==> src/rtl/var_state_array_pkg.sv <==
// Shared value encodings and state-word helpers for the Sat Engine variable-state logic.
package sat_engine_pkg;

  localparam logic [1:0] VAL_FREE     = 2'b00;
  localparam logic [1:0] VAL_TRUE     = 2'b01;
  localparam logic [1:0] VAL_FALSE    = 2'b10;
  localparam logic [1:0] VAL_CONFLICT = 2'b11;

  localparam int LEVEL_W_DEF = 10;
  localparam int STATE_MAX_W = 64;

  typedef logic [STATE_MAX_W-1:0] state_word_t;

  // State words are {dec, val[1:0], level}; lw is the level width of the caller.
  function automatic state_word_t state_pack(input logic dec, input logic [1:0] val,
                                             input state_word_t level, input int lw);
    state_word_t w;
    w = level;
    w[lw +: 2] = val;
    w[lw + 2] = dec;
    return w;
  endfunction

  function automatic logic [1:0] state_val(input state_word_t st, input int lw);
    return st[lw +: 2];
  endfunction

  function automatic logic state_dec(input state_word_t st, input int lw);
    return st[lw + 2];
  endfunction

endpackage

==> src/rtl/var_state_array_if.sv <==
// Analyze handshake between the decision/control FSM (master) and var_state_array (slave).
interface var_state_array_if
  import sat_engine_pkg::*;
#(
  parameter int NUM_VARS = 8,
  parameter int LEVEL_W  = LEVEL_W_DEF
);
  logic                apply_analyze_i;
  logic                busy_o;
  logic                done_o;
  logic [NUM_VARS-1:0] learned_mask_o;
  logic [LEVEL_W-1:0]  max_level_o;

  modport master (output apply_analyze_i, input busy_o, done_o, learned_mask_o, max_level_o);
  modport slave  (input apply_analyze_i, output busy_o, done_o, learned_mask_o, max_level_o);
endinterface

==> src/rtl/var_state_array_slot.sv <==
// One variable's {dec, val, level} registers with load, backtrack, decide and imply updates.
module var_state_slot
  import sat_engine_pkg::*;
#(
  parameter int LEVEL_W = LEVEL_W_DEF
) (
  input  logic                 clk,
  input  logic                 rst,
  input  logic [1:0]           val_in,
  input  logic [LEVEL_W-1:0]   cur_level,
  input  logic                 decide_en,
  input  logic                 imply_en,
  input  logic                 bkt_en,
  input  logic [LEVEL_W-1:0]   bkt_lvl,
  input  logic                 wr_en,
  input  logic [LEVEL_W+2:0]   wr_data,
  output logic [LEVEL_W+2:0]   state,
  output logic                 imply_hit,
  output logic                 conflict_hit
);
  localparam int W = 3 + LEVEL_W;

  logic               dec_q;
  logic [1:0]         val_q;
  logic [LEVEL_W-1:0] lvl_q;
  logic               is_free, in_assign, opposite;

  assign is_free   = (val_q == VAL_FREE);
  assign in_assign = (val_in == VAL_TRUE) || (val_in == VAL_FALSE);
  assign opposite  = ((val_q == VAL_TRUE) && (val_in == VAL_FALSE)) ||
                     ((val_q == VAL_FALSE) && (val_in == VAL_TRUE));

  // A var being loaded this cycle takes no part in implication or conflict reporting.
  assign imply_hit    = imply_en && !wr_en && is_free && in_assign;
  assign conflict_hit = imply_en && !wr_en && ((val_in == VAL_CONFLICT) || opposite);

  always_ff @(posedge clk) begin
    if (rst) begin
      dec_q <= 1'b0;
      val_q <= VAL_FREE;
      lvl_q <= '0;
    end else if (wr_en) begin
      dec_q <= state_dec(STATE_MAX_W'(wr_data), LEVEL_W);
      val_q <= state_val(STATE_MAX_W'(wr_data), LEVEL_W);
      lvl_q <= wr_data[LEVEL_W-1:0];
    end else if (bkt_en) begin
      if (lvl_q > bkt_lvl) begin
        dec_q <= 1'b0;
        val_q <= VAL_FREE;
        lvl_q <= '0;
      end
    end else if (decide_en && is_free) begin
      dec_q <= 1'b1;
      val_q <= val_in;
      lvl_q <= cur_level;
    end else if (imply_hit) begin
      dec_q <= 1'b0;
      val_q <= val_in;
      lvl_q <= cur_level;
    end
  end

  assign state = W'(state_pack(dec_q, val_q, STATE_MAX_W'(lvl_q), LEVEL_W));
endmodule

==> src/rtl/var_state_array.sv <==
// Per-bin variable state array with decide/imply/backtrack/load and a sequenced analyze.
// Define VAR_STATE_MAX_PIPE_EN to register each level of the max-level reduction tree.
module var_state_array
  import sat_engine_pkg::*;
#(
  parameter int NUM_VARS = 8,
  parameter int LEVEL_W  = LEVEL_W_DEF
) (
  input  logic                              clk,
  input  logic                              rst,
  input  logic [3*NUM_VARS-1:0]             var_value_i,
  output logic [3*NUM_VARS-1:0]             var_value_o,
  input  logic [NUM_VARS-1:0]               valid_from_decision_i,
  input  logic [LEVEL_W-1:0]                cur_level_i,
  input  logic                              apply_imply_i,
  output logic                              find_imply_o,
  output logic                              find_conflict_o,
  input  logic                              apply_bkt_i,
  input  logic [LEVEL_W-1:0]                bkt_lvl_i,
  input  logic [NUM_VARS-1:0]               wr_states,
  input  logic [(3+LEVEL_W)*NUM_VARS-1:0]   vars_states_i,
  output logic [(3+LEVEL_W)*NUM_VARS-1:0]   vars_states_o,
  var_state_array_if.slave                  ana
);
  localparam int WIDTH_VAR_STATES = 3 + LEVEL_W;
  localparam int DEPTH  = (NUM_VARS > 1) ? $clog2(NUM_VARS) : 0;
  localparam int LEAVES = 1 << DEPTH;
`ifdef VAR_STATE_MAX_PIPE_EN
  localparam int STAGES = DEPTH;
`else
  localparam int STAGES = 0;
`endif
  localparam logic [0:0] ST_IDLE = 1'b0;
  localparam logic [0:0] ST_RUN  = 1'b1;

  logic [0:0]          state_q;
  logic [7:0]          cnt_q;
  logic                busy, start, ops_open, imply_ok;
  logic [NUM_VARS-1:0] imply_hits, conflict_hits, learn, mask_snap, mask_q;
  logic [LEVEL_W-1:0]  leaf_lvl [LEAVES];
  logic [LEVEL_W-1:0]  root, max_q;
  logic                done_q;

  assign busy     = (state_q == ST_RUN);
  assign start    = !busy && ana.apply_analyze_i && !apply_bkt_i;
  assign ops_open = !busy && !apply_bkt_i && !ana.apply_analyze_i;
  assign imply_ok = ops_open && apply_imply_i && !(|valid_from_decision_i);

  for (genvar k = 0; k < NUM_VARS; k++) begin : g_slot
    var_state_slot #(.LEVEL_W(LEVEL_W)) u_slot (
      .clk          (clk),
      .rst          (rst),
      .val_in       (var_value_i[3*k +: 2]),
      .cur_level    (cur_level_i),
      .decide_en    (ops_open && valid_from_decision_i[k]),
      .imply_en     (imply_ok),
      .bkt_en       (apply_bkt_i),
      .bkt_lvl      (bkt_lvl_i),
      .wr_en        (wr_states[k]),
      .wr_data      (vars_states_i[k*WIDTH_VAR_STATES +: WIDTH_VAR_STATES]),
      .state        (vars_states_o[k*WIDTH_VAR_STATES +: WIDTH_VAR_STATES]),
      .imply_hit    (imply_hits[k]),
      .conflict_hit (conflict_hits[k])
    );
    assign var_value_o[3*k +: 3] = vars_states_o[k*WIDTH_VAR_STATES + LEVEL_W +: 3];
  end

  always_ff @(posedge clk) begin
    if (rst) begin
      find_imply_o    <= 1'b0;
      find_conflict_o <= 1'b0;
    end else begin
      find_imply_o    <= |imply_hits;
      find_conflict_o <= |conflict_hits;
    end
  end

  // Leaves carry a learned var's level only if it is below the current level; padding leaves stay 0.
  always_comb begin
    logic [LEVEL_W-1:0] lvl;
    logic               dec;
    lvl   = '0;
    dec   = 1'b0;
    learn = '0;
    for (int i = 0; i < LEAVES; i++) leaf_lvl[i] = '0;
    for (int k = 0; k < NUM_VARS; k++) begin
      lvl = vars_states_o[k*WIDTH_VAR_STATES +: LEVEL_W];
      dec = vars_states_o[k*WIDTH_VAR_STATES + LEVEL_W + 2];
      learn[k] = (var_value_i[3*k +: 2] == VAL_CONFLICT) &&
                 ((lvl != cur_level_i) || dec || !var_value_i[3*k + 2]);
      if (learn[k] && (lvl < cur_level_i)) leaf_lvl[k] = lvl;
    end
  end

  always_ff @(posedge clk) begin
    if (rst) mask_snap <= '0;
    else if (start) mask_snap <= learn;
  end

`ifdef VAR_STATE_MAX_PIPE_EN
  logic [LEVEL_W-1:0] node_q [1:2*LEAVES-1];

  always_ff @(posedge clk) begin
    if (rst) begin
      for (int i = 1; i < 2*LEAVES; i++) node_q[i] <= '0;
    end else begin
      if (start) for (int i = 0; i < LEAVES; i++) node_q[LEAVES+i] <= leaf_lvl[i];
      for (int i = 1; i < LEAVES; i++)
        node_q[i] <= (node_q[2*i] > node_q[2*i+1]) ? node_q[2*i] : node_q[2*i+1];
    end
  end
  assign root = node_q[1];
`else
  logic [LEVEL_W-1:0] leaf_q [LEAVES];
  logic [LEVEL_W-1:0] node   [1:2*LEAVES-1];

  always_ff @(posedge clk) begin
    if (rst) begin
      for (int i = 0; i < LEAVES; i++) leaf_q[i] <= '0;
    end else if (start) begin
      for (int i = 0; i < LEAVES; i++) leaf_q[i] <= leaf_lvl[i];
    end
  end

  always_comb begin
    for (int i = 0; i < LEAVES; i++) node[LEAVES+i] = leaf_q[i];
    for (int i = LEAVES-1; i >= 1; i--)
      node[i] = (node[2*i] > node[2*i+1]) ? node[2*i] : node[2*i+1];
  end
  assign root = node[1];
`endif

  // Backtrack aborts a running analyze without a done pulse; results hold until the next completion.
  always_ff @(posedge clk) begin
    if (rst) begin
      state_q <= ST_IDLE;
      cnt_q   <= '0;
      done_q  <= 1'b0;
      mask_q  <= '0;
      max_q   <= '0;
    end else begin
      done_q <= 1'b0;
      if (apply_bkt_i) begin
        state_q <= ST_IDLE;
      end else if (start) begin
        state_q <= ST_RUN;
        cnt_q   <= '0;
      end else if (busy) begin
        if (cnt_q == 8'(STAGES)) begin
          state_q <= ST_IDLE;
          done_q  <= 1'b1;
          mask_q  <= mask_snap;
          max_q   <= root;
        end else begin
          cnt_q <= cnt_q + 8'd1;
        end
      end
    end
  end

  assign ana.busy_o         = busy;
  assign ana.done_o         = done_q;
  assign ana.learned_mask_o = mask_q;
  assign ana.max_level_o    = max_q;
endmodule
==> src/flat_wrapper.sv <==
// flat-port wrapper written by rule: the top's interface ports become plain ports
module var_state_array_flat import sat_engine_pkg::*;
#(
  parameter int NUM_VARS = 8,
  parameter int LEVEL_W  = LEVEL_W_DEF
)
  (clk, rst, var_value_i, var_value_o, valid_from_decision_i, cur_level_i, apply_imply_i, find_imply_o, find_conflict_o, apply_bkt_i, bkt_lvl_i, wr_states, vars_states_i, vars_states_o, ana_apply_analyze_i, ana_busy_o, ana_done_o, ana_learned_mask_o, ana_max_level_o);
  var_state_array_if #(.NUM_VARS(NUM_VARS), .LEVEL_W(LEVEL_W)) ana_i ();
  input  logic clk;
  input  logic rst;
  input  logic [3*NUM_VARS-1:0] var_value_i;
  output logic [3*NUM_VARS-1:0] var_value_o;
  input  logic [NUM_VARS-1:0] valid_from_decision_i;
  input  logic [LEVEL_W-1:0] cur_level_i;
  input  logic apply_imply_i;
  output logic find_imply_o;
  output logic find_conflict_o;
  input  logic apply_bkt_i;
  input  logic [LEVEL_W-1:0] bkt_lvl_i;
  input  logic [NUM_VARS-1:0] wr_states;
  input  logic [(3+LEVEL_W)*NUM_VARS-1:0] vars_states_i;
  output logic [(3+LEVEL_W)*NUM_VARS-1:0] vars_states_o;
  input wire logic [$bits(ana_i.apply_analyze_i)-1:0] ana_apply_analyze_i;
  output wire logic [$bits(ana_i.busy_o)-1:0] ana_busy_o;
  output wire logic [$bits(ana_i.done_o)-1:0] ana_done_o;
  output wire logic [$bits(ana_i.learned_mask_o)-1:0] ana_learned_mask_o;
  output wire logic [$bits(ana_i.max_level_o)-1:0] ana_max_level_o;
  assign ana_i.apply_analyze_i = ana_apply_analyze_i;
  assign ana_busy_o = ana_i.busy_o;
  assign ana_done_o = ana_i.done_o;
  assign ana_learned_mask_o = ana_i.learned_mask_o;
  assign ana_max_level_o = ana_i.max_level_o;
  var_state_array #(.NUM_VARS(NUM_VARS), .LEVEL_W(LEVEL_W)) u_core (.clk(clk), .rst(rst), .var_value_i(var_value_i), .var_value_o(var_value_o), .valid_from_decision_i(valid_from_decision_i), .cur_level_i(cur_level_i), .apply_imply_i(apply_imply_i), .find_imply_o(find_imply_o), .find_conflict_o(find_conflict_o), .apply_bkt_i(apply_bkt_i), .bkt_lvl_i(bkt_lvl_i), .wr_states(wr_states), .vars_states_i(vars_states_i), .vars_states_o(vars_states_o), .ana(ana_i));
endmodule
==> config.mk <==
export PLATFORM = asap7
export DESIGN_NAME = var_state_array_flat
export DESIGN_NICKNAME = d
export VERILOG_FILES = /design/src/rtl/var_state_array_pkg.sv /design/src/rtl/var_state_array_if.sv /design/src/rtl/var_state_array_slot.sv /design/src/rtl/var_state_array.sv /design/src/flat_wrapper.sv
export SDC_FILE = /design/constraint.sdc
export NUM_CORES = 1
export LEC_CHECK = 0
export BUFFER_PORTS_ARGS = -buffer_cell BUFx3_ASAP7_75t_R
export CORE_MARGIN = 1
export CORE_UTILIZATION = 60
export CORNER = TC
export CTS_CLUSTER_SIZE = 30
export DETAILED_ROUTE_END_ITERATION = 8
export GPL_TIMING_DRIVEN = 0
export PLACE_DENSITY = 0.84
export REMOVE_ABC_BUFFERS = 1
export SYNTH_ARGS = -nofsm -noshare
export SYNTH_HDL_FRONTEND = slang
export SYNTH_HIERARCHICAL = 1
export SYNTH_MINIMUM_KEEP_SIZE = 0
export SYNTH_SLANG_ARGS = --single-unit
==> constraint.sdc <==
# times in ps, capacitances in fF
create_clock -name clk -period 800 [get_ports clk]
set_input_delay 40 -clock clk [delete_from_list [all_inputs] [get_ports clk]]
set_output_delay 40 -clock clk [all_outputs]
set_load 0.5 [all_outputs]
==> results of run 1 <==
power by group:
part	internal, mW	leakage, nW	switching, mW
sequential	0.350	49.4	0.0272
clock	0.139	8.68	0.127
combinational	0.252	232	0.257
total	0.741	290	0.412
through the flow:
stage	cell area, µm²	setup TNS (ps)	utilization	hold slack [ps]
5_1_grt	331	0	0.673	0.624
6_report	331	0	0.673	3.47
4_1_cts	330	0	0.672	1.71
3_3_place_gp	316	0	0.644	63.6
2_1_floorplan	284	0	-	35.7
3_5_place_dp	318	-12.7	0.647	63.7
worst register-to-register path: stages (launching register included):
cell and delay [ps]:
DFFHQNx1 78, XNOR2x2 47, OA211x2 37, AND5x1 27, AOI22x1 48, AO21x1 53, AOI22x1 36, XOR2x2 44
AND5x1 46, AO32x1 50, OAI21x1 34, BUFx6f 33, AOI21x1 28, NOR2x1 26, OR5x1 56, OAI21x1 49
OA31x2 49, OA31x2 26
logic make-up (layout without fill, tap and decap cells):
logic type | count (synthesis) | after routing | share of synthesized area
AO/OA/AOI/OAI | 822 | 822 | 0.373
XOR/XNOR | 253 | 253 | 0.137
adder cells (fa/ha/maj) | 47 | 47 | 0.0207
buffers and inverters | 464 | 749 | 0.0930
flip-flops | 222 | 222 | 0.217
AND/OR/NAND/NOR | 480 | 480 | 0.159
final cells by class:
class,count,area (µm²),share of cell area
clock buffer,19,5.10,0.0154
clock inverter,5,0.802,0.00243
inverter,311,13.7,0.0415
multi-input combinational,1602,205,0.621
sequential,222,64.7,0.196
tap,164,4.78,0.0145
timing repair buffer,414,36.0,0.109
registers in the layout, indices dropped and copies added (netlist names):
| name | flops |
|---|---|
| u_core/ana.learned_mask_o | 8 |
| u_core/mask_snap | 8 |
| u_core/g_slot.u_slot/lvl_q | 80 |
| u_core/leaf_q | 80 |
| u_core/g_slot.u_slot/dec_q | 8 |
| u_core/ana.max_level_o | 10 |
| u_core/ana.busy_o | 1 |
| u_core/cnt_q | 8 |
| u_core/find_conflict_o | 1 |
| u_core/find_imply_o | 1 |
| u_core/ana.done_o | 1 |
| u_core/g_slot.u_slot/val_q | 16 |
cell usage after synthesis (3+ instances only):
| cell | n | area share |
|---|---|---|
| NOR3x1 | 4 | 0.0022 |
| OR4x1 | 36 | 0.012 |
| OA211x2 | 110 | 0.043 |
| NAND2x1 | 70 | 0.021 |
| AO22x2 | 8 | 0.0039 |
| AND5x1 | 6 | 0.0024 |
| BUFx6f | 34 | 0.017 |
| OA22x2 | 14 | 0.0069 |
| BUFx3 | 22 | 0.0065 |
| OR2x2 | 25 | 0.0073 |
| AO31x2 | 6 | 0.0047 |
| AOI22x1 | 85 | 0.042 |
| DFFHQNx1 | 222 | 0.22 |
| OAI21x1 | 15 | 0.0059 |
| OAI22x1 | 8 | 0.0039 |
| XNOR2x2 | 92 | 0.050 |
| BUFx2 | 97 | 0.024 |
| AND2x2 | 73 | 0.021 |
| INVx2 | 8 | 0.0016 |
| AO221x2 | 4 | 0.0022 |
| XNOR2x1 | 24 | 0.014 |
| AO222x2 | 3 | 0.0018 |
| AND3x1 | 72 | 0.021 |
| INVx1 | 303 | 0.045 |
| AO221x1 | 10 | 0.0049 |
| AND4x1 | 46 | 0.016 |
| AO32x1 | 11 | 0.0043 |
| OA222x2 | 6 | 0.0035 |
| AO21x1 | 85 | 0.025 |
| NAND3x1 | 3 | 0.0016 |
| OR3x1 | 45 | 0.013 |
| AO21x2 | 3 | 0.0010 |
| AOI21x1 | 44 | 0.017 |
| AND5x2 | 10 | 0.0098 |
| MAJx2 | 47 | 0.021 |
| XOR2x2 | 137 | 0.074 |
| OA31x2 | 46 | 0.034 |
| AO22x1 | 133 | 0.059 |
| NOR2x2 | 8 | 0.0039 |
| OR5x1 | 26 | 0.010 |
| OA21x2 | 119 | 0.041 |
| AOI211x1 | 92 | 0.054 |
| OA221x2 | 18 | 0.014 |
| NOR2x1 | 52 | 0.015 |
cells in the final DEF (no fill, tap or decap), types with 8 or more instances in the layout:
cell	instances
AOI22x1	85
OA22x2	14
AO21x1	85
NOR2x2	8
AOI211x1	92
AO221x1	10
OAI21x1	15
AOI21x1	44
OR5x1	26
AO22x2	8
BUFx3	319
NAND2x1	70
OR2x2	25
AND4x1	45
OA21x2	119
INVx2	8
DFFHQNx1	222
XNOR2x2	92
OAI22x1	8
AO32x1	11
MAJx2	47
INVx1	303
BUFx2	88
AND5x2	11
OA211x2	110
XNOR2x1	24
AND3x1	72
XOR2x2	137
AO22x1	133
NOR2x1	52
OA221x2	18
AND2x2	73
OR3x1	45
OR4x1	36
BUFx16f	12
OA31x2	46
worst max-delay path by stage:
stage                           endpoint                  from  slack, ps  cells past startpoint
6_report       u_core/ana.max_level_o[8]  u_core/leaf_q[1][14]         19                     17
2_1_floorplan  u_core/ana.max_level_o[0]   u_core/leaf_q[0][9]         47                     16
5_1_grt        u_core/ana.max_level_o[8]  u_core/leaf_q[1][14]        0.3                     17
4_1_cts        u_core/ana.max_level_o[4]  u_core/leaf_q[1][19]        0.6                     15
3_3_place_gp   u_core/ana.max_level_o[2]  u_core/leaf_q[1][19]          6                     15
3_5_place_dp   u_core/ana.max_level_o[4]  u_core/leaf_q[1][19]         -2                     15
layer usage:
metal,GRT usage,vias to the layer above,share of wire
M7,0.00171,-,0.0017
M4,0.0327,385,0.11
M3,0.329,2251,0.49
M6,0,4,0
M1,-,8836,-
M5,0.0529,6,0.056
M2,0.357,13200,0.34
what timing repair did:
item,in CTS,in global routing
gates resized for setup,0,2
setup buffers,0,2
hold buffers,87,1
endpoints found under the setup margin,0,9
hold endpoints to repair,84,1
==> results.py, run 1 <==
metrics = {
    "outcome": {
        "status": "finished clean",
    },
    "cts": {
        "clock-sinks": 222,
        "cts_root_buf": "BUFx8",
        "clock_path_buffers": 3,
        "clk_pin_slew_ps": 18,
        "htree_num_levels": 1,
        "cts_tree": "built",
        "cts_buffers": 15,
        "clk_latency_ps": 85,
    },
    "drt": {
        "wl_m4_um": 913,
        "routedWlPerCell_um": 2.99,
        "ant_nets": 0,
        "drc": 0,
        "dr.first_iter.drc_count": 844,
        "wl_m2_um": 2820,
        "drt_first_pass_iters": 6,
        "viasPerCell": 9.02,
        "vias": 24700,
        "finalWirelength_um": 8180,
        "m3_length_um": 3970,
    },
    "worst_hold_path": {
        "hp-start": "rst",
        "min_path_type": "input port to flop",
        "whs_endpoint": "u_core/ana.max_level_o[9]",
        "whs_path_depth": 2,
    },
    "placement": {
        "io_buffer_count": 318,
        "dp_hpwl_um": 6150,
        "gp_congestion": 0.645,
        "pre_cts_ws_ps": -1.83,
        "dpl.cell_count": 2623,
    },
    "cells_and_area": {
        "nets": 2735,
        "syn_to_final_growth_pct": 11.1,
        "final_layout_size_suffix_gt1_frac": 0.459,
        "fin_cells": 2737,
        "diodes": 0,
        "fillers": 2296,
    },
    "sta": {
        "maxSlewHeadroom": 0.447,
        "finalHoldViolCount": 0,
        "maxSlewViolCount": 0,
        "worst_slew_pin_slew_ps": 177,
        "grt_setup_unrepaired": "false",
        "final.setup_skew_ps": 7.32,
        "setup_ws_ps": 19.1,
        "timing.fmax_ghz": 1.28,
        "layout_min_cycle_time_ps": 781,
        "period_share": 0.976,
        "setup_viol": 0,
    },
    "worst_setup_path": {
        "worst-path-buf-inv": 1,
        "cpPeakStageDelay_ps": 78,
        "crit_family": "compound AO/OA/AOI/OAI gates",
        "reg2reg_to": "u_core/ana.max_level_o[8]",
        "rr_startpoint": "u_core/leaf_q[1][14]",
        "r2r_cells": 17,
        "path_class": "flop to flop",
        "critPathArrivalTime_ps": 851,
        "required_ps": 870,
        "worst_setup_path_start_kind": "flop",
        "end_kind": "flop",
        "ff2ff_setup_slack_ps": 19,
        "crit_chain": "XNOR2x2, OA211x2, AND5x1, AOI22x1, AO21x1, AOI22x1, XOR2x2, AND5x1, AO32x1, OAI21x1, BUFx6f, AOI21x1, NOR2x1, OR5x1, OAI21x1, OA31x2, OA31x2",
        "critical_path.slowest_cell": "DFFHQNx1",
        "worstPathMaxFanout": 10,
    },
    "yosys": {
        "ys_warn_count": 41,
        "synthFlopType": "DFFHQNx1",
        "async_flop_share": 0,
        "synth_cell_types": 48,
        "syn_area_um2": 298,
        "yosys_register_bits": 222,
        "yosysSeqAreaShare": 0.217,
        "syn_avg_cell_area_um2": 0.130,
        "postSynthCellCount": 2288,
    },
    "floorplanning": {
        "rows": 82,
        "die_w_um": 24.3,
        "start_util": 0.606,
        "dieArea_um2": 589,
        "die_h_um": 24.3,
        "fp.coreArea_um2": 491,
        "ios": 319,
    },
    "power": {
        "power_density_nw_per_um2": 3490,
        "total_power_mw": 1.15,
        "leakage_nw": 290,
        "ir_drop_mv": 2.06,
    },
    "global_route": {
        "grt-ovfl-total": 0,
        "grtUsageTotal": 0.159,
        "grt_pass1_vias": 21800,
        "grt_max_degree": 49,
        "grt_pass1_wl_um": 11900,
    },
    "flow_run": {
        "drv_cap": 0,
    },
}
No activity file was read; power rests on OpenSTA's default activity.
==> run 2: changes to the inputs <==
--- a/config.mk
+++ b/config.mk
@@ -13,6 +13,7 @@
 export DETAILED_ROUTE_END_ITERATION = 8
 export GPL_TIMING_DRIVEN = 0
 export PLACE_DENSITY = 0.84
+export RECOVER_POWER = 50
 export REMOVE_ABC_BUFFERS = 1
 export SYNTH_ARGS = -nofsm -noshare
 export SYNTH_HDL_FRONTEND = slang
==> run 2 against run 1 <==
Count of clock-buffer cells in the layout stayed put. Clock skew rose by 0.13 ps. Critical path depth unchanged. Register-to-register slack got worse by 4 ps. Clock power barely moved. Final cell count unchanged. Fmax down 0.54%. First-iteration DRC count is 7.3% lower. Worst hold slack lost 1.2 ps. Sequential share of layout area grew 0.16 points. Sequential cell count unchanged. Die area unchanged. Critical endpoint unchanged.
==> results.py, run 2 (synthesis gave the netlist of run 1 again) <==
metrics = {
    "drt": {
        "dr.first_iter.drc_count": 782,
        "drc": 0,
        "finalWirelength_um": 8180,
        "drt_first_pass_iters": 4,
        "viasPerCell": 9.01,
        "vias": 24700,
        "routedWlPerCell_um": 2.99,
        "ant_nets": 0,
    },
    "worst_setup_path": {
        "path_class": "flop to flop",
        "crit_chain": "XNOR2x2, OA211x2, AND5x1, AOI22x1, AO21x1, AOI22x1, XOR2x2, AND5x1, AO32x1, OAI21x1, BUFx6f, AOI21x1, NOR2x1, OR5x1, OAI21x1, OA31x2, OA31x2",
        "worst-path-buf-inv": 1,
        "crit_family": "compound AO/OA/AOI/OAI gates",
        "critical_path.slowest_cell": "DFFHQNx1",
        "worstPathMaxFanout": 10,
        "critPathArrivalTime_ps": 855,
        "cpPeakStageDelay_ps": 80,
        "crit_start": "u_core/leaf_q[1][14]",
        "worst_setup_path_start_kind": "flop",
        "required_ps": 870,
        "end_kind": "flop",
        "rr_startpoint": "u_core/leaf_q[1][14]",
    },
    "cells_and_area": {
        "regArea_um2": 64.7,
        "final_cell_mix": "INVx1 (303), BUFx2 (241), DFFHQNx1 (222)",
        "diodes": 0,
        "finish.instance_area_um2": 328,
        "nets": 2735,
        "final_layout_size_suffix_gt1_frac": 0.459,
        "multi_input_area_um2": 205,
        "reg_top3": "u_core/g_slot.u_slot/lvl_q (80), u_core/leaf_q (80), u_core/g_slot.u_slot/val_q (16)",
        "fillers": 2376,
        "syn_to_final_growth_pct": 10.2,
        "fin_cells": 2737,
        "final_common_cell": "INVx1",
    },
    "cts": {
        "cts_buffers": 15,
        "clock-sinks": 222,
        "cts_root_buf": "BUFx8",
        "clk_pin_slew_ps": 23,
        "htree_num_levels": 1,
        "cts_tree": "built",
        "clk_latency_ps": 85,
        "clock_path_buffers": 3,
    },
    "floorplanning": {
        "fp.coreArea_um2": 491,
        "start_util": 0.606,
        "ios": 319,
        "dieArea_um2": 589,
        "die_h_um": 24.3,
        "rows": 82,
        "die_w_um": 24.3,
    },
    "placement": {
        "gp_congestion": 0.645,
        "pre_cts_ws_ps": -1.83,
        "place_area_um2": 318,
        "dpl.cell_count": 2623,
        "dp_hpwl_um": 6150,
        "io_buffer_count": 318,
    },
    "sta": {
        "final.setup_skew_ps": 7.45,
        "layout_min_cycle_time_ps": 785,
        "finalHoldViolCount": 0,
        "grt_setup_unrepaired": "false",
        "timing.fmax_ghz": 1.27,
        "worst_slew_pin_slew_ps": 216,
        "period_share": 0.981,
        "maxSlewViolCount": 0,
        "setup_tns_ps": 0,
        "setup_viol": 0,
        "setup_ws_ps": 14.9,
        "maxSlewHeadroom": 0.325,
    },
    "global_route": {
        "grt_pass1_vias": 21800,
        "grt_max_degree": 49,
        "grt_pass1_wl_um": 11900,
        "grt-ovfl-total": 0,
        "grtUsageTotal": 0.159,
    },
    "power": {
        "ir_drop_mv": 2.04,
        "power_density_nw_per_um2": 3490,
        "leakage_nw": 282,
        "total_power_mw": 1.14,
    },
    "worst_hold_path": {
        "hp-start": "var_value_i[13]",
        "min_path_type": "input port to flop",
    },
    "outcome": {
        "status": "finished clean",
    },
    "flow_run": {
        "drv_cap": 0,
    },
}
run 2: through the flow:
step	hold WS, ps	utilization
after detailed placement	63.7	0.647
final	2.23	0.667
after global placement	63.6	0.644
after floorplan	35.7	-
after CTS	1.71	0.672
after global routing	0.624	0.667
run 2: worst min-delay path, cell delays in order:
cell    delay, ps
BUFx3          18
AND4x1         24
AO21x1         21
run 2: final timing paths:
| check | endpoint | slack [ps] | depth (start not counted) |
|---|---|---|---|
| min reg2reg | u_core/ana.max_level_o[9] | 65 | 1 |
| max | u_core/ana.max_level_o[8] | 15 | 17 |
| min | u_core/mask_snap[4] | 2 | 3 |
| max reg2reg | u_core/ana.max_level_o[8] | 15 | 17 |
run 2: layer usage:
metal / vias up / global-route usage / wire length, µm
M1: 8835 / - / -
M2: 13200 / 0.357 / 2800
M3: 2210 / 0.329 / 4000
M4: 380 / 0.0327 / 931
M5: 4 / 0.0529 / 436
M6: 2 / 0 / 0
M7: - / 0.00171 / 9
run 2: timing repair:
item / 4_1_cts / 5_1_grt
hold endpoints to repair: 84 / 1
endpoints found under the setup margin: 0 / 9
hold buffers: 87 / 1
gates resized for setup: 0 / 2
setup buffers: 0 / 2
run 2: layout make-up:
type / instances / area share
Multi-Input combinational cell: 1602 / 0.626
Timing Repair Buffer: 414 / 0.102
Clock buffer: 19 / 0.0156
Inverter: 311 / 0.0418
Tap cell: 164 / 0.0146
Sequential cell: 222 / 0.197
Clock inverter: 5 / 0.00244
run 2: where the power goes:
part	internal (mW)	switching (mW)
clock	0.138	0.127
sequential	0.350	0.0271
combinational	0.245	0.257
total	0.734	0.411
==> run 3: changes to the inputs <==
--- a/config.mk
+++ b/config.mk
@@ -6,13 +6,15 @@
 export NUM_CORES = 1
 export LEC_CHECK = 0
 export BUFFER_PORTS_ARGS = -buffer_cell BUFx3_ASAP7_75t_R
+export CELL_PAD_IN_SITES_DETAIL_PLACEMENT = 1
+export CELL_PAD_IN_SITES_GLOBAL_PLACEMENT = 1
 export CORE_MARGIN = 1
-export CORE_UTILIZATION = 60
+export CORE_UTILIZATION = 47
 export CORNER = TC
 export CTS_CLUSTER_SIZE = 30
 export DETAILED_ROUTE_END_ITERATION = 8
 export GPL_TIMING_DRIVEN = 0
-export PLACE_DENSITY = 0.84
+export PLACE_DENSITY_LB_ADDON = 0.1
 export RECOVER_POWER = 50
 export REMOVE_ABC_BUFFERS = 1
 export SYNTH_ARGS = -nofsm -noshare
==> run 3 against run 2 <==
Worst hold slack better by 1.1 ps. Die area rose by 25%. Via count shrank 0.48%. Critical path depth fell by 1. Routed wire length up 13%. Final area up 1.4%. Register-to-register slack got worse by 2 ps.
==> results.py, run 3 (synthesis gave the netlist of run 1 again) <==
metrics = {
    "cells_and_area": {
        "reg_top3": "u_core/g_slot.u_slot/lvl_q (80), u_core/leaf_q (80), u_core/g_slot.u_slot/val_q (16)",
        "final_cell_mix": "INVx1 (303), BUFx2 (275), DFFHQNx1 (222)",
        "final_layout_size_suffix_gt1_frac": 0.467,
        "post-route-util": 0.533,
        "final_common_cell": "INVx1",
        "syn_to_final_growth_pct": 11.7,
        "finish.instance_area_um2": 332,
        "diodes": 0,
        "nets": 2770,
    },
    "worst_hold_path": {
        "whs_endpoint": "u_core/g_slot[1].u_slot/lvl_q[8]",
        "min_path_type": "input port to flop",
        "hp-start": "vars_states_i[21]",
        "whs_path_depth": 3,
    },
    "cts": {
        "clock_path_buffers": 3,
        "clock-sinks": 222,
        "cts_tree": "built",
        "clk_latency_ps": 90,
        "cts_root_buf": "BUFx8",
        "clk_pin_slew_ps": 16,
        "cts_buffers": 16,
        "htree_num_levels": 1,
    },
    "worst_setup_path": {
        "critPathArrivalTime_ps": 860,
        "reg2reg_to": "u_core/ana.max_level_o[4]",
        "ff2ff_setup_slack_ps": 13,
        "path_class": "flop to flop",
        "r2r_cells": 16,
        "end_kind": "flop",
        "worstPathMaxFanout": 10,
        "required_ps": 873,
        "rr_startpoint": "u_core/leaf_q[0][9]",
        "worst_setup_path_start_kind": "flop",
    },
    "sta": {
        "setup_tns_ps": 0,
        "setup_ws_ps": 12.5,
        "period_share": 0.984,
        "layout_min_cycle_time_ps": 787,
        "grt_setup_unrepaired": "false",
        "finalHoldViolCount": 0,
        "worst_slew_pin_slew_ps": 257,
        "timing.fmax_ghz": 1.27,
        "final.setup_skew_ps": 9.52,
        "maxSlewViolCount": 0,
        "setup_viol": 0,
        "maxSlewHeadroom": 0.198,
    },
    "global_route": {
        "grtUsagem2": 0.338,
        "grt_busiest_layer": "M2",
        "grt_max_degree": 49,
        "grt_pass1_vias": 22500,
        "m3_usage": 0.299,
        "grt_pass1_wl_um": 13300,
        "grt-ovfl-total": 0,
        "grtUsagem4": 0.0311,
        "grtUsageTotal": 0.145,
    },
    "placement": {
        "pre_cts_ws_ps": -16.0,
        "place_area_um2": 320,
        "dp_hpwl_um": 6980,
        "gp_congestion": 0.590,
        "io_buffer_count": 318,
    },
    "drt": {
        "dr.first_iter.drc_count": 527,
        "drc": 0,
        "finalWirelength_um": 9280,
        "routedWlPerCell_um": 3.27,
        "ant_nets": 0,
        "viasPerCell": 8.64,
        "vias": 24500,
        "drt_first_pass_iters": 4,
    },
    "floorplanning": {
        "die_w_um": 27.2,
        "ios": 319,
        "fp.coreArea_um2": 624,
        "rows": 92,
        "start_util": 0.477,
        "die_h_um": 27.2,
        "dieArea_um2": 738,
    },
    "power": {
        "p_switching_mw": 0.423,
        "power_density_nw_per_um2": 3570,
        "ir_drop_mv": 1.77,
        "p_comb_frac": 0.435,
        "p_clk_frac": 0.246,
        "swShare": 0.357,
        "seqPwrFrac": 0.319,
        "leakage_nw": 285,
        "p_int_mw": 0.763,
    },
    "outcome": {
        "status": "finished clean",
    },
    "flow_run": {
        "drv_cap": 0,
    },
}
[run 3: how the worst max path moves through the flow]
stage                         start                         to  slack [ps]  cells past startpoint
2_1_floorplan   u_core/leaf_q[0][9]  u_core/ana.max_level_o[0]          47                     16
3_3_place_gp   u_core/leaf_q[1][19]  u_core/ana.max_level_o[4]         -10                     15
3_5_place_dp   u_core/leaf_q[1][19]  u_core/ana.max_level_o[4]         -16                     15
4_1_cts        u_core/leaf_q[1][14]  u_core/ana.max_level_o[3]          15                     16
5_1_grt         u_core/leaf_q[0][9]  u_core/ana.max_level_o[4]           1                     16
6_report        u_core/leaf_q[0][9]  u_core/ana.max_level_o[4]          13                     16
[run 3: routing by layer]
| metal | routed length, µm | up-vias | share of wire |
|---|---|---|---|
| M1 | - | 8907 | - |
| M2 | 3690 | 13900 | 0.40 |
| M3 | 4530 | 1454 | 0.49 |
| M4 | 715 | 273 | 0.077 |
| M5 | 343 | 0 | 0.037 |
| M6 | 0 | 0 | 0 |
| M7 | 0 | - | 0 |
[run 3: power groups by stage]
| stage | registers (mW) | clock network (mW) | logic, mW |
|---|---|---|---|
| global placement | 0.387 | 0 | 0.486 |
| finish | 0.378 | 0.292 | 0.516 |
| floorplan | 0.383 | 0 | 0.369 |
| detailed placement | 0.388 | 0 | 0.493 |
| CTS | 0.378 | 0.293 | 0.506 |
| global route | 0.379 | 0.303 | 0.533 |
[run 3: critical path, cell delays in order, from the launching register on]
cell	delay, ps
DFFHQNx1	69
XNOR2x1	29
OA211x2	45
AND5x2	42
AO21x1	53
OA22x2	46
OA211x2	44
OR5x1	59
OR4x1	51
OR3x2	49
OA211x2	44
AO21x2	35
XNOR2x2	32
AND5x1	43
AND5x2	59
OA31x2	39
OA31x2	26
[run 3: per-stage QoR]
step	hold WS, ps	cells	power [mW]
2_1_floorplan	35.7	2135	0.752
3_3_place_gp	64.5	2684	0.873
3_5_place_dp	64.5	2690	0.881
4_1_cts	0.0227	2834	1.18
5_1_grt	0.426	2841	1.21
6_report	3.38	2841	1.19
[run 3: area by class of cell]
class	instances	area [µm²]
fillers	4356	291
clock buffers	22	6.01
inverters	311	13.7
multi-input cells	1602	205
well taps	231	6.74
clock inverters	5	0.437
flip-flops and latches	222	64.7
repair buffers	448	35.4
[run 3: timing repair]
| action | 4_1_cts | 5_1_grt |
|---|---|---|
| pin swaps | 0 | 2 |
| gates resized for setup | 2 | 0 |
| endpoints found under the setup margin | 9 | 9 |
| hold buffers | 117 | 2 |
| endpoints found under the hold margin | 104 | 2 |
| setup buffers | 0 | 5 |
